`src/rtl/arb_pkg.sv`:
```
// Shared types and helpers for the memory bus arbiter: FSM state encoding,
// default bus widths and the round-robin pointer width.
package arb_pkg;

  typedef enum logic [1:0] {
    IDLE = 2'd0,
    BUSY = 2'd1,
    RESP = 2'd2
  } arb_state_t;

  localparam int ADDR_W_DEF = 16;
  localparam int DATA_W_DEF = 16;

  // A pointer over n requesters; never narrower than one bit.
  function automatic int ptr_width(input int n);
    return (n <= 2) ? 1 : $clog2(n);
  endfunction

endpackage

```
`src/rtl/mem_bus_arbiter_rr_picker.sv`:
```
// Combinational round-robin priority encoder: the first valid requester found
// searching upward from rr_ptr (wrapping) wins.
module rr_picker
  import arb_pkg::*;
#(
  parameter int N  = 2,
  parameter int PW = ptr_width(N)
) (
  input  logic [N-1:0]  valid,
  input  logic [PW-1:0] rr_ptr,
  output logic [N-1:0]  grant,
  output logic [PW-1:0] index,
  output logic          any
);

  logic [PW-1:0] idx;

  always_comb begin
    grant = '0;
    index = '0;
    any   = 1'b0;
    idx   = '0;
    for (int k = 0; k < N; k++) begin
      idx = PW'((int'(rr_ptr) + k) % N);
      if (!any && valid[idx]) begin
        any        = 1'b1;
        grant[idx] = 1'b1;
        index      = idx;
      end
    end
  end

endmodule

```
`src/rtl/mem_bus_arbiter.sv`:
```
// Round-robin arbiter sharing one memory/IO bus between REQ_COUNT requesters.
// Define ARB_TIMEOUT_EN to abort BUSY after TIMEOUT_CYCLES cycles without ack.
module mem_bus_arbiter
  import arb_pkg::*;
#(
  parameter int REQ_COUNT      = 2,
  parameter int ADDR_W         = ADDR_W_DEF,
  parameter int DATA_W         = DATA_W_DEF,
  parameter int TIMEOUT_CYCLES = 64
) (
  input  logic                        clk,
  input  logic                        rst,
  input  logic [REQ_COUNT-1:0]        req_valid,
  input  logic [REQ_COUNT-1:0]        req_write,
  input  logic [REQ_COUNT*ADDR_W-1:0] req_addr,
  input  logic [REQ_COUNT*DATA_W-1:0] req_wdata,
  output logic [REQ_COUNT-1:0]        req_ready,
  output logic [REQ_COUNT-1:0]        rsp_valid,
  output logic [DATA_W-1:0]           rsp_rdata,
  output logic                        rsp_err,
  output logic                        mem_read,
  output logic                        mem_write,
  output logic [ADDR_W-1:0]           mem_addr,
  output logic [DATA_W-1:0]           mem_wdata,
  input  logic [DATA_W-1:0]           mem_rdata,
  input  logic                        mem_ack,
  output logic                        busy
);

  localparam int PW = ptr_width(REQ_COUNT);

  arb_state_t           state_reg, state_next;
  logic [PW-1:0]        rr_ptr_reg, grant_reg, pick_idx, ptr_next;
  logic [REQ_COUNT-1:0] pick_grant;
  logic                 pick_any;
  logic                 write_reg;
  logic [ADDR_W-1:0]    addr_reg;
  logic [DATA_W-1:0]    wdata_reg, rdata_reg;
  logic                 accept, done, timeout_hit;

  rr_picker #(.N(REQ_COUNT), .PW(PW)) u_picker (
    .valid  (req_valid),
    .rr_ptr (rr_ptr_reg),
    .grant  (pick_grant),
    .index  (pick_idx),
    .any    (pick_any)
  );

  assign accept   = (state_reg == IDLE) && pick_any;
  assign done     = (state_reg == BUSY) && (mem_ack || timeout_hit);
  assign ptr_next = (pick_idx == PW'(REQ_COUNT - 1)) ? '0 : pick_idx + PW'(1);

`ifdef ARB_TIMEOUT_EN
  localparam int TW = $clog2(TIMEOUT_CYCLES + 1);
  logic [TW-1:0] tmo_cnt_reg;
  logic          err_reg;

  // The last BUSY cycle before the limit decides; a same-cycle ack still wins.
  assign timeout_hit = (state_reg == BUSY) && (tmo_cnt_reg == TW'(TIMEOUT_CYCLES - 1));

  always_ff @(posedge clk or posedge rst) begin
    if (rst) begin
      tmo_cnt_reg <= '0;
      err_reg     <= 1'b0;
    end else begin
      if (accept)
        tmo_cnt_reg <= '0;
      else if (state_reg == BUSY && !mem_ack)
        tmo_cnt_reg <= tmo_cnt_reg + TW'(1);
      if (done)
        err_reg <= !mem_ack;
    end
  end

  assign rsp_err = err_reg;
`else
  assign timeout_hit = 1'b0;
  assign rsp_err     = 1'b0;
`endif

  always_ff @(posedge clk or posedge rst) begin
    if (rst)
      state_reg <= IDLE;
    else
      state_reg <= state_next;
  end

  always_comb begin
    state_next = state_reg;
    case (state_reg)
      IDLE:    if (pick_any) state_next = BUSY;
      BUSY:    if (mem_ack || timeout_hit) state_next = RESP;
      RESP:    state_next = IDLE;
      default: state_next = IDLE;
    endcase
  end

  always_comb begin
    req_ready = '0;
    mem_read  = 1'b0;
    mem_write = 1'b0;
    busy      = (state_reg != IDLE);
    case (state_reg)
      IDLE: req_ready = pick_grant;
      BUSY: begin
        mem_read  = !write_reg;
        mem_write = write_reg;
      end
      default: ;
    endcase
  end

  always_ff @(posedge clk or posedge rst) begin
    if (rst) begin
      rr_ptr_reg <= '0;
      grant_reg  <= '0;
      write_reg  <= 1'b0;
      addr_reg   <= '0;
      wdata_reg  <= '0;
      rdata_reg  <= '0;
    end else begin
      if (accept) begin
        rr_ptr_reg <= ptr_next;
        grant_reg  <= pick_idx;
        write_reg  <= req_write[pick_idx];
        addr_reg   <= req_addr[int'(pick_idx)*ADDR_W +: ADDR_W];
        wdata_reg  <= req_wdata[int'(pick_idx)*DATA_W +: DATA_W];
      end
      // Writes and timeouts return zero data.
      if (done)
        rdata_reg <= (mem_ack && !write_reg) ? mem_rdata : '0;
    end
  end

  genvar gi;
  generate
    for (gi = 0; gi < REQ_COUNT; gi++) begin : g_rsp
      assign rsp_valid[gi] = (state_reg == RESP) && (grant_reg == PW'(gi));
    end
  endgenerate

  assign mem_addr  = addr_reg;
  assign mem_wdata = wdata_reg;
  assign rsp_rdata = rdata_reg;

endmodule

```
`config.mk`:
```
export PLATFORM = asap7
export DESIGN_NAME = mem_bus_arbiter
export DESIGN_NICKNAME = d
export VERILOG_FILES = /design/src/rtl/arb_pkg.sv /design/src/rtl/mem_bus_arbiter_rr_picker.sv /design/src/rtl/mem_bus_arbiter.sv
export SDC_FILE = /design/constraint.sdc
export NUM_CORES = 1
export LEC_CHECK = 0
export CAP_MARGIN = 20
export CELL_PAD_IN_SITES_DETAIL_PLACEMENT = 0
export CELL_PAD_IN_SITES_GLOBAL_PLACEMENT = 2
export CORE_ASPECT_RATIO = 0.5
export CORE_MARGIN = 2.5
export CORE_UTILIZATION = 40
export CORNER = TC
export CTS_CLUSTER_SIZE = 14
export DETAILED_ROUTE_END_ITERATION = 10
export DONT_BUFFER_PORTS = 1
export GPL_ROUTABILITY_DRIVEN = 0
export GPL_TIMING_DRIVEN = 0
export MAX_ROUTING_LAYER = M5
export PLACE_DENSITY = 0.8
export SYNTH_ARGS = -nofsm -noshare
export SYNTH_HDL_FRONTEND = slang
export SYNTH_SLANG_ARGS = --single-unit
```
`constraint.sdc`:
```
# times in ps, capacitances in fF
create_clock -name clk -period 530 [get_ports clk]
set_clock_uncertainty 20 [all_clocks]
set_input_delay 106 -clock clk [delete_from_list [all_inputs] [get_ports clk]]
set_output_delay 106 -clock clk [all_outputs]
set_load 5 [all_outputs]
```
# [Word-level counts from Yosys, hierarchy flattened]
# Index checks and enable logic that the tools add are counted.
[classes] n_bitwise=2 n_shift=2 n_lt_le_gt_ge=5 add_sub_neg=2 muxes=24 eq_ne=4 n_reduce_logical=13
[ops] operator="$shiftx A32 B6 Y16" n=2
[ops] operator="$mux W16" n=1
[ops] operator="$mux W1" n=15
[ops] operator="$mux W2" n=5
[ops] operator="$logic_and A1 B1 Y1" n=8
[ops] operator="$lt A1 B2 Y1 const B" n=3
[ops] operator="$ne A2 B2 Y1 const B" n=2
[ops] operator="$pmux W2 S2" n=1
[ops] operator="$add A1 B1 Y1 const B" n=2
[ops] operator="$demux W1 S1" n=2
[ops] operator="$eq A2 B1 Y1 const B" n=1
[ops] operator="$eq A2 B2 Y1 const B" n=1
[ops] operator="$ge A1 B1 Y1 const B" n=2
[ops] operator="$logic_not A1 Y1" n=2
[ops] operator="$logic_not A2 Y1" n=1
[ops] operator="$or A2 B2 Y2" n=1
[ops] operator="$reduce_and A2 Y1" n=1
[ops] operator="$reduce_bool A2 Y1" n=1
[ops] operator="$not A1 Y1" n=1
[word_totals] word_cells=59 register_bits=53

# [Logic depth before layout (Yosys ltp)]
# Gate-level depths: netlist (run 1).
[depth] depth_word=8 ltp_mapped=6 mapped_depth_nobuf=4

# [By module]
# From an unflattened synthesis (run 1), not the netlist that was laid out.
[unflattened] cells_unflattened=320 area_unflattened_um2=42.384
[by_module_without_submodules] module="mem_bus_arbiter" n_inst=1 seq_area_each_um2=20.091 cells_each=315 area_each_um2=41.918
[by_module_without_submodules] module="rr_picker" n_inst=1 seq_area_each_um2=0.000 cells_each=5 area_each_um2=0.467

# [Least setup slack after synthesis (run 1)]
# OpenSTA, ideal clock, no wires.
[synth_timing] path_kind="input to output" start="in req_valid[1]" end="out req_ready[0]" t_required_ps=404.0 stages=4 arrival_time_ps=208.4 setup_slack_ps=195.6 cell_sequence="BUFx3 -> INVx2 -> OA211x2 -> BUFx6f"
[synth_between] elab_chain_cells=7 elab_cells_between_ends=11
[synth_rtl] item="start: declaration" line="mem_bus_arbiter.sv:13" rtl="input logic [REQ_COUNT-1:0] req_valid,"
[synth_rtl] item="$mux W1 (implied by the code) (2 in a row)" line="mem_bus_arbiter_rr_picker.sv:25" rtl="if (!any && valid[idx]) begin"
[synth_rtl] item="$mux W1" line="mem_bus_arbiter_rr_picker.sv:25"
[synth_rtl] item="$logic_not A1 Y1" line="mem_bus_arbiter_rr_picker.sv:25"
[synth_rtl] item="$logic_and A1 B1 Y1" line="mem_bus_arbiter_rr_picker.sv:25"
[synth_rtl] item="$mux W2 (*)" line="mem_bus_arbiter_rr_picker.sv:25"
[synth_rtl] item="$mux W2 (*)" line="mem_bus_arbiter.sv:103" rtl="case (state_reg)"
[synth_rtl] item="end: declaration" line="mem_bus_arbiter.sv:17" rtl="output logic [REQ_COUNT-1:0] req_ready,"
# Every way passes the cells marked *; elsewhere a longest branch is shown, timed or not. The select of a mux whose other input is x is not followed.

# [Final worst setup path (run 1)]
[layout_timing] start="reg state_reg[0]" end="out mem_write"
[layout_between] elab_chain_cells=2
[layout_rtl] item="start: declaration" line="mem_bus_arbiter.sv:32" rtl="arb_state_t state_reg, state_next;"
[layout_rtl] item="start signal: assignment" line="mem_bus_arbiter.sv:85" rtl="state_reg <= state_next;"
[layout_rtl] item="$eq A2 B1 Y1" line="mem_bus_arbiter.sv:103"
[layout_rtl] item="$mux W1" line="mem_bus_arbiter.sv:103"
[layout_rtl] item="end: declaration" line="mem_bus_arbiter.sv:22" rtl="output logic mem_write,"
# No other way between the ends.

==> results of run 1 <==
-- worst min-delay path by stage --
stage | depth (start not counted) | end | startpoint | slack, ps
finish | 1 | mem_addr[4] | rst | 19
detailed placement | 2 | rr_ptr_reg | rr_ptr_reg | 55
global placement | 2 | rr_ptr_reg | rr_ptr_reg | 55
global route | 1 | mem_addr[4] | rst | 17
floorplan | 2 | grant_reg | grant_reg | 52
CTS | 1 | mem_addr[4] | rst | 19
-- worst max-delay path, cell delays in order, from the launching register on --
cell         delay (ps)
DFFASRHQNx1          86
INVx1                45
BUFx2                43
AND3x1               51
-- through the flow --
step / hold slack [ps] / total power (W)
after global routing: 17.3 / 0.000644
after floorplan: 52.4 / 0.000531
final: 18.6 / 0.000620
after global placement: 55.0 / 0.000566
after detailed placement: 54.7 / 0.000570
after CTS: 18.9 / 0.000626
-- layout make-up --
cell class / count / area [µm²] / share of cell area [%]
Buffer: 21 / 1.90 / 4.36
Clock buffer: 5 / 0.510 / 1.17
Clock inverter: 2 / 0.190 / 0.436
Inverter: 58 / 2.61 / 6.00
Multi-Input combinational cell: 116 / 13.9 / 32.0
Sequential cell: 53 / 20.1 / 46.2
Tap cell: 48 / 1.40 / 3.22
Tie cell: 54 / 2.36 / 5.43
Timing Repair Buffer: 2 / 0.525 / 1.21
-- cells by family (layout without fill, tap and decap cells) --
kind of cell,Yosys count,in the layout
AOI/OAI and AO/OA,78,78
other,2,54
and+or+nand+nor,38,38
DFF,53,53
buffers and inverters,79,88
-- power breakdown --
group | leakage, nW | total (W) | switching, W | internal (W)
clock network | 0.827 | 0.0000579 | 0.0000384 | 0.0000195
logic | 15.6 | 0.000340 | 0.000230 | 0.000110
registers | 9.09 | 0.000222 | 0.0000215 | 0.000200
total | 25.5 | 0.000620 | 0.000290 | 0.000330
-- layout by cell type (no fill, tap or decap), types with 10 or more instances in the layout --
| cell | instances |
|---|---|
| OA22x2 | 12 |
| OA21x2 | 12 |
| NAND2x1 | 13 |
| INVx1 | 55 |
| DFFASRHQNx1 | 53 |
| AND5x1 | 16 |
| AO222x2 | 21 |
| AO21x1 | 18 |
| OAI21x1 | 13 |
| BUFx2 | 10 |
| TIEHIx1 | 53 |
-- routing by layer --
layer  vias up  routed length, µm
M1         945                  -
M6           0                  0
M3         249                396
M2        1433                380
M5           0                126
M4          75                200
M7           -                  0
==> metrics.md, run 1 <==
| Metric | Value |
|---|---|
| Status | completed |
| Max Cap Viol | 0 |
| Final hold vios | 0 |
| Max-slew violations | 0 |
| Share of layout cells above drive strength 1 | about a quarter |
| Area contributors post-synth | DFFASRHQNx1 52%, AO222x2 9.5%, INVx1 6.3% |
| DRC violations left | 0 |
| FFs w/ async S/R, synth | 100% |
| Adder-Cell Fraction of Synth Area | 0% |
| Setup crit end | mem_write |
| DP Cell Count | 352 |
| Worst setup path startpoint | state_reg[0] |
| Tightest Pin Transition | 79.5 ps |
| Global-route wire length before repair | 1580 µm |
| CTS root buffer | BUFx4 |
| Dpl ws | approximately 180 ps |
| XOR/XNOR Fraction of Synth Area | 0% |
| HPWL after DPL | 929 µm |
| FF-to-FF setup slack | 256 ps |
| Number of CTS-inserted buffers | 5 |
| Post-synth top cells | 56 x INVx1, 53 x DFFASRHQNx1, 21 x AO222x2 |
| Most numerous cell in the Yosys netlist | INVx1 |
| Clk pin slew, worst setup/hold paths | approximately 30 ps |
| Mapped Cells | 250 |
| Setup ws final | about 120 ps |
| Total grt overflow | 0 |
| CTS tree | built |
| Final Util | 48.6% |
| Crit path DAT | 286 ps |
| Crit Path Max Fanout | 10 |
| Clock Sinks | 53 |
| Vias post-DR | 2,702 |
| Core area | 89.6 µm² |
| Routed WL per cell | 3.07 µm |
| Share of the synthesized area in the top cell type | 52.1% |
| Final #Nets | 398 |
| Area grow syn2layout | 12.7% |
| Yosys top cell by area | DFFASRHQNx1 |
| Placed Area | 42.8 µm² |
| Largest net degree at the start of global routing | 22 |
| GR Util M4 | 5.03% |
| Diodes inserted | 0 |
| VDD IR-drop max | 0.00257 V |
| Finished Layout Cells | 359 |
| I/O Pins | 143 |
| Die Ht | 11.9 µm |
| Post-synthesis register bit count | 53 |
| Final worst path period share | 77.7% |
| Fillers | 450 |
| Unique masters post-synth | 24 |
| Simple-Gate Fraction of Synth Area | 10.2% |
| Post-synthesis compound-gate area fraction | 25.9% |
| # rows | 24 |
| Die area | between 200 and 250 µm² |
| Synth Area per Inst | 0.154 µm² |
| Setup CP Type | reg -> out |
| Vias in the first global route | 2,559 |
| Post-Synthesis Cell Area | 38.6 µm² |
| Global routing's busiest layer | M2 |
| Largest family of logic cells by synthesized area | compound AO/OA/AOI/OAI gates |
| Setup_tns | 0 ps |
| DRT Pass-1 Iters | 4 |
| Setup-failing EPs final | 0 |
| R2r endpoint | mem_wdata[0] |
| Starting Density | 43.1% |
| Buffers on Ports | 0 |
| Post-synthesis sequential area ratio | 52.1% |
| M2 Track Usage GR | 11.4% |
| Remaining antenna violation count | 0 |
| Hold crit path type | in -> async |
| Tmin final | 412 ps |
| Critical path launch point type | flop |
| CTS Hold Buffers Added | 0 |
| Initial drt markers | 56 |
| PostCTS Resize Cnt | 0 |
| M3 GRT Util | under 10% |
| Yosys warns | 1 |
| Clock latency at the later pin of the worst-skew pair | 58 ps |
| Vias per inst | 7.53 |
| Leading register cell type out of synthesis | DFFASRHQNx1 |
| Fin area | around 43 µm² |
| R2r startpoint | state_reg[0] |
| Post-CTS Setup Inserts | 0 |
| R2R depth | 5 |
| Die span in x | 18.9 µm |
| Max-slew headroom | 75.2% |
| Htree depth | 2 |
| Max Buffers Root-to-Sink | 2 |
| Routed WL | 1100 µm |
| FMAX | 2.43 GHz |
| CP endpoint kind | output pin |
| Total track usage | about 7.5% |
| RSZ-0062 raised after global routing | no |
| Lkg Pwr | roughly 25 nW |
| CP required | 404 ps |
| Power density over the cells | 14,300 mW/mm² |
(Power assumes the default switching activity.)
==> run 2, diff against run 1 <==
--- a/config.mk
+++ b/config.mk
@@ -10,7 +10,7 @@
 export CELL_PAD_IN_SITES_GLOBAL_PLACEMENT = 2
 export CORE_ASPECT_RATIO = 0.5
 export CORE_MARGIN = 2.5
-export CORE_UTILIZATION = 40
+export CORE_UTILIZATION = 35
 export CORNER = TC
 export CTS_CLUSTER_SIZE = 14
 export DETAILED_ROUTE_END_ITERATION = 10
@@ -18,7 +18,7 @@
 export GPL_ROUTABILITY_DRIVEN = 0
 export GPL_TIMING_DRIVEN = 0
 export MAX_ROUTING_LAYER = M5
-export PLACE_DENSITY = 0.8
+export PLACE_DENSITY = 0.74
 export SYNTH_ARGS = -nofsm -noshare
 export SYNTH_HDL_FRONTEND = slang
 export SYNTH_SLANG_ARGS = --single-unit
==> constraint.sdc (replaced) <==
# times in ps, capacitances in fF
create_clock -name clk -period 360 [get_ports clk]
set_clock_uncertainty 20 [all_clocks]
set_input_delay 72 -clock clk [delete_from_list [all_inputs] [get_ports clk]]
set_output_delay 72 -clock clk [all_outputs]
set_load 5 [all_outputs]
==> run 2 against run 1 <==
  * Register-to-register slack got worse by 180 ps
  * Hold slack lost 8.3 ps
  * Combinational power grew 63%
  * Critical path depth grew 1
  * Wire length up 7.0%
  * Clock-buffer cell count up 1
  * Global-route usage is 0.10 points lower
  * Non-clock buffer count is 43 higher
  * Total power increased by 57%
  * Sequential share of layout area is 3.3 points lower
  * Clock power is 61% higher
  * Critical path type unchanged
  * Highest routed layer unchanged
==> metrics.md, run 2 (same netlist as run 1, synthesis figures left out) <==
| Metric | Value |
|---|---|
| Htree depth | 2 |
| Initial drt markers | 108 |
| Largest net degree at the start of global routing | 28 |
| Setup_tns | 0 ps |
| Max Buffers Root-to-Sink | 2 |
| Hold crit path type | in -> reg |
| Final hold vios | 0 |
| Tightest Pin Transition | 133 ps |
| Vias post-DR | slightly below 3,000 |
| Routed WL per cell | 2.90 µm |
| Final Util | 45.1% |
| Most frequent cells in the layout | 54 x INVx1, 53 x BUFx2, 53 x DFFASRHQNx1, 53 x TIEHIx1, 21 x AO222x2 |
| Commonest non-fill, non-tap cell in the layout | INVx1 |
| Starting Density | a little under two fifths |
| Setup-failing EPs final | 0 |
| DRT Pass-1 Iters | 4 |
| Critical path launch point type | flop |
| CP required | 268 ps |
| HPWL after DPL | 969 µm |
| Number of CTS-inserted buffers | 5 |
| Vias in the first global route | around 2,800 |
| Clock latency at the later pin of the worst-skew pair | 59 ps |
| Clock Sinks | 53 |
| Max-slew headroom | between 50% and 60% |
| DR WL M4 | 193 µm |
| CP endpoint kind | output pin |
| Setup CP Type | reg -> out |
| CTS tree | built |
| Die span in x | 19.8 µm |
| Total grt overflow | 0 |
| Die Ht | 12.4 µm |
| Max Cap Viol | 0 |
| Buffers on Ports | 0 |
| Core area | 104 µm² |
| Final #Nets | between 400 and 500 |
| Register area | 20.1 µm² |
| Total track usage | 7.37% |
| Max-slew violations | 0 |
| Diodes inserted | 0 |
| DP Cell Count | 355 |
| CTS root buffer | BUFx4 |
| Clk pin slew, worst setup/hold paths | between 20 and 30 ps |
| Routed WL | 1180 µm |
| RSZ-0062 raised after global routing | no |
| Crit Path Max Fanout | 10 |
| Power density over the cells | approximately 21,000 mW/mm² |
| Lkg Pwr | roughly 29 nW |
| Multi-input gate area | 13.9 µm² |
| Tmin final | roughly 350 ps |
| DRC violations left | 0 |
| Crit path DAT | 258 ps |
| Final worst path period share | 97.3% |
| Remaining antenna violation count | 0 |
| Share of layout cells above drive strength 1 | 36.6% |
| # rows | 26 |
| Fillers | 546 |
| Area grow syn2layout | 21.4% |
| Finished Layout Cells | 407 |
| Global-route wire length before repair | 1700 µm |
| FMAX | between 2 and 3 GHz |
| VDD IR-drop max | 0.00381 V |
| M2 wire length | 409 µm |
| I/O Pins | 143 |
| Status | completed |
| Die area | about 250 µm² |
| Wire length on M3 | 450 µm |
| Vias per inst | between 7 and 8 |
## run 2: worst paths after layout
path | start | to | slack [ps] | depth (start not counted)
worst max register to register | state_reg[0] | mem_wdata[5] | 74 | 6
max in group asynchronous | rst | rsp_rdata[10] | 221 | 3
worst min-delay path | req_addr[9] | mem_addr[9] | 10 | 2
worst max-delay path | state_reg[0] | req_ready[1] | 10 | 4
worst min register to register | grant_reg | grant_reg | 54 | 2
min in group asynchronous | rst | mem_addr[10] | 16 | 2
## run 2: stage by stage
step                instance area, µm²  hold WS (ps)  setup slack (ps)  total power [W]
floorplan                         40.9          52.4              72.9         0.000782
global placement                  42.4          54.4              48.6         0.000835
global route                      46.8          5.39              1.36          0.00101
detailed placement                42.7          54.7              49.5         0.000840
finish                            46.8          10.3              9.87         0.000974
CTS                               46.8          7.48              7.34         0.000983
## run 2: layout make-up
| class | instances | area share [%] |
|---|---|---|
| Timing Repair Buffer | 45 | 7.57 |
| Clock buffer | 6 | 1.46 |
| Clock inverter | 2 | 0.343 |
| Inverter | 58 | 5.61 |
| Tie cell | 54 | 5.05 |
| Sequential cell | 53 | 42.9 |
| Multi-Input combinational cell | 116 | 29.8 |
| Tap cell | 52 | 3.24 |
| Buffer | 21 | 4.05 |
## run 2: what timing repair did
action | CTS | global route
hold endpoints to repair | 32 | 0
endpoints found under the setup margin | 3 | 2
pin swaps | 0 | 0
setup buffers | 1 | 0
resized for setup | 1 | 2
cloned | 0 | 0
hold buffers | 43 | 0
## run 2: report_power, final
group / internal (W) / switching, W / total (W)
clock network: 0.0000372 / 0.0000561 / 0.0000933
registers: 0.000295 / 0.0000313 / 0.000326
logic: 0.000202 / 0.000352 / 0.000554
total: 0.000534 / 0.000439 / 0.000974
## run 2: per-layer routing
| layer | vias to the layer above | track usage (%) | share of wire (%) |
|---|---|---|---|
| M1 | 1032 | - | - |
| M6 | 0 | - | 0 |
| M2 | 1573 | 10.7 | 35 |
| M3 | 233 | 9.66 | 38 |
| M5 | 0 | 3.31 | 11 |
| M7 | - | - | 0 |
| M4 | 83 | 4.54 | 16 |
## run 2: critical path, stage by stage, from the launching register on
cell and delay [ps]:
DFFASRHQNx1 80, AND2x4 34, INVx4 13, NOR3x1 26, BUFx3 40
==> run 3, diff against run 2 <==
--- a/config.mk
+++ b/config.mk
@@ -17,8 +17,8 @@
 export DONT_BUFFER_PORTS = 1
 export GPL_ROUTABILITY_DRIVEN = 0
 export GPL_TIMING_DRIVEN = 0
-export MAX_ROUTING_LAYER = M5
 export PLACE_DENSITY = 0.74
+export SETUP_SLACK_MARGIN = 20.0
 export SYNTH_ARGS = -nofsm -noshare
 export SYNTH_HDL_FRONTEND = slang
 export SYNTH_SLANG_ARGS = --single-unit
==> constraint.sdc (replaced) <==
# times in ps, capacitances in fF
create_clock -name clk -period 360 [get_ports clk]
set_clock_uncertainty 20 [all_clocks]
set_input_delay 0 -clock clk [delete_from_list [all_inputs] [get_ports clk]]
set_output_delay 0 -clock clk [all_outputs]
set_load 5 [all_outputs]
==> run 3 against run 2 <==
  * The run now ends with hold timing unresolved
  * Total power is 13% higher
  * Sequential share of layout area fell by 8.4 points
  * Global-route usage is 1.5 points lower
  * Clock power up 2.3%
  * Setup slack gained 33 ps
  * Cell count up 39%
  * Sequential power barely moved
  * Register-to-register slack worse by 31 ps
  * Maximum frequency up 10%
  * Highest routed layer unchanged
==> metrics.md, run 3 (same netlist as run 1, synthesis figures left out) <==
| Metric | Value |
|---|---|
| Status | complete, but fails checks |
| Failing checks | hold timing |
| Core area | 104 µm² |
| Clock latency at the later pin of the worst-skew pair | 60 ps |
| Die Ht | ~12 µm |
| Setup_tns | 0 ps |
| Fillers | 514 |
| M2 Track Usage GR | 10.6% |
| Finished Layout Cells | 565 |
| Final worst path period share | 88.2% |
| CP required | 383 ps |
| CTS root buffer | BUFx4 |
| Dpl ws | between 80 and 90 ps |
| Final #Nets | around 600 |
| Power density over the cells | roughly 19,000 mW/mm² |
| Max Cap Viol | 0 |
| Crit path DAT | approximately 340 ps |
| Area grow syn2layout | 51.1% |
| CP endpoint kind | flop |
| Htree depth | 2 |
| DRT Pass-1 Iters | 3 |
| Initial drt markers | 131 |
| DP Cell Count | ~360 |
| FMAX | 3.15 GHz |
| Setup-failing EPs final | 0 |
| RSZ-0062 raised after global routing | no |
| Hold crit path type | in -> reg |
| Share of layout cells above drive strength 1 | 55.6% |
| Global-route wire length before repair | 1780 µm |
| Clock Sinks | 53 |
| Final Util | 56.1% |
| Remaining antenna violation count | 0 |
| Critical path launch point type | flop |
| Final hold vios | 40 |
| Buffers on Ports | 0 |
| Most frequent cells in the layout | 212 x BUFx2, 55 x INVx1, 53 x DFFASRHQNx1, 53 x TIEHIx1, 21 x AO222x2 |
| Total track usage | 5.84% |
| Diodes inserted | 0 |
| CTS tree | built |
| Die area | 247 µm² |
| HPWL after DPL | 969 µm |
| Tightest Pin Transition | 142 ps |
| Number of CTS-inserted buffers | 5 |
| Routed WL | 1330 µm |
| Min Hold Slack | -58.5 ps |
| Max-slew violations | 0 |
| PostCTS Resize Cnt | 0 |
| GR Util M4 | 4.67% |
| Max Buffers Root-to-Sink | 2 |
| Setup ws final | 42.6 ps |
| Commonest non-fill, non-tap cell in the layout | BUFx2 |
| Routed WL per cell | around 2.3 µm |
| Die span in x | between 15 and 20 µm |
| # rows | 26 |
| Crit Path Max Fanout | 10 |
| Tmin final | 317 ps |
| Max-slew headroom | ~56% |
| Clk pin slew, worst setup/hold paths | 31 ps |
| Vias per inst | 6.55 |
| Post-CTS Setup Inserts | 0 |
| Vias in the first global route | 3,122 |
| Global routing's busiest layer | M3 |
| Vias post-DR | 3,701 |
| Total grt overflow | 0 |
| Starting Density | 37.1% |
| VDD IR-drop max | 0.00424 V |
| Largest net degree at the start of global routing | 28 |
| M3 GRT Util | 10.8% |
| Setup CP Type | reg -> reg |
| Lkg Pwr | 40.8 nW |
| I/O Pins | 143 |
| DRC violations left | 0 |
run 3: final timing paths:
kind | slack [ps] | startpoint | cells after the start | end
hold reg to reg | 54 | grant_reg | 2 | grant_reg
max in group asynchronous | 217 | rst | 7 | rsp_rdata[6]
setup reg to reg | 43 | state_reg[0] | 8 | mem_addr[3]
min in group asynchronous | 10 | rst | 6 | mem_addr[4]
hold / removal | -58 | req_wdata[2] | 2 | mem_wdata[2]
setup / recovery | 43 | state_reg[0] | 8 | mem_addr[3]
run 3: repair_timing:
item                       4_1_cts  5_1_grt
hold buffers                   101      101
hold endpoints to repair       106       53
setup endpoints to repair        0        0
run 3: per-stage QoR:
step | instance area [µm²] | power, W
final | 58.3 | 0.00110
after global routing | 58.3 | 0.00114
after CTS | 50.9 | 0.00101
after detailed placement | 42.7 | 0.000840
after global placement | 42.4 | 0.000835
after floorplan | 40.9 | 0.000782
run 3: cell type report:
| cell class | count | area (µm²) | area share, % |
|---|---|---|---|
| Multi-Input combinational cell | 116 | 13.9 | 23.9 |
| Inverter | 58 | 2.61 | 4.48 |
| Buffer | 21 | 1.90 | 3.25 |
| Clock inverter | 2 | 0.160 | 0.275 |
| Sequential cell | 53 | 20.1 | 34.5 |
| Timing Repair Buffer | 203 | 15.0 | 25.8 |
| Tap cell | 52 | 1.52 | 2.60 |
| Tie cell | 54 | 2.36 | 4.05 |
| Clock buffer | 6 | 0.685 | 1.18 |
run 3: worst max-delay path, cell delays in order, from the launching register on:
cell         delay, ps
DFFASRHQNx1         86
OA211x2             51
BUFx3               27
BUFx6f              27
OAI21x1             11
BUFx2               21
OA22x2              20
BUFx2               17
BUFx2               17
run 3: routing by layer:
layer / routed length [µm] / up-vias
M5: 107 / 0
M1: - / 1348
M2: 401 / 1938
M6: 0 / 0
M3: 568 / 338
M4: 249 / 77
M7: 0 / -
run 3: power breakdown:
part | leakage [nW] | internal (W) | switching, W
combinational | 30.7 | 0.000296 | 0.000386
sequential | 9.09 | 0.000295 | 0.0000329
clock | 1.01 | 0.0000372 | 0.0000582
total | 40.8 | 0.000628 | 0.000477
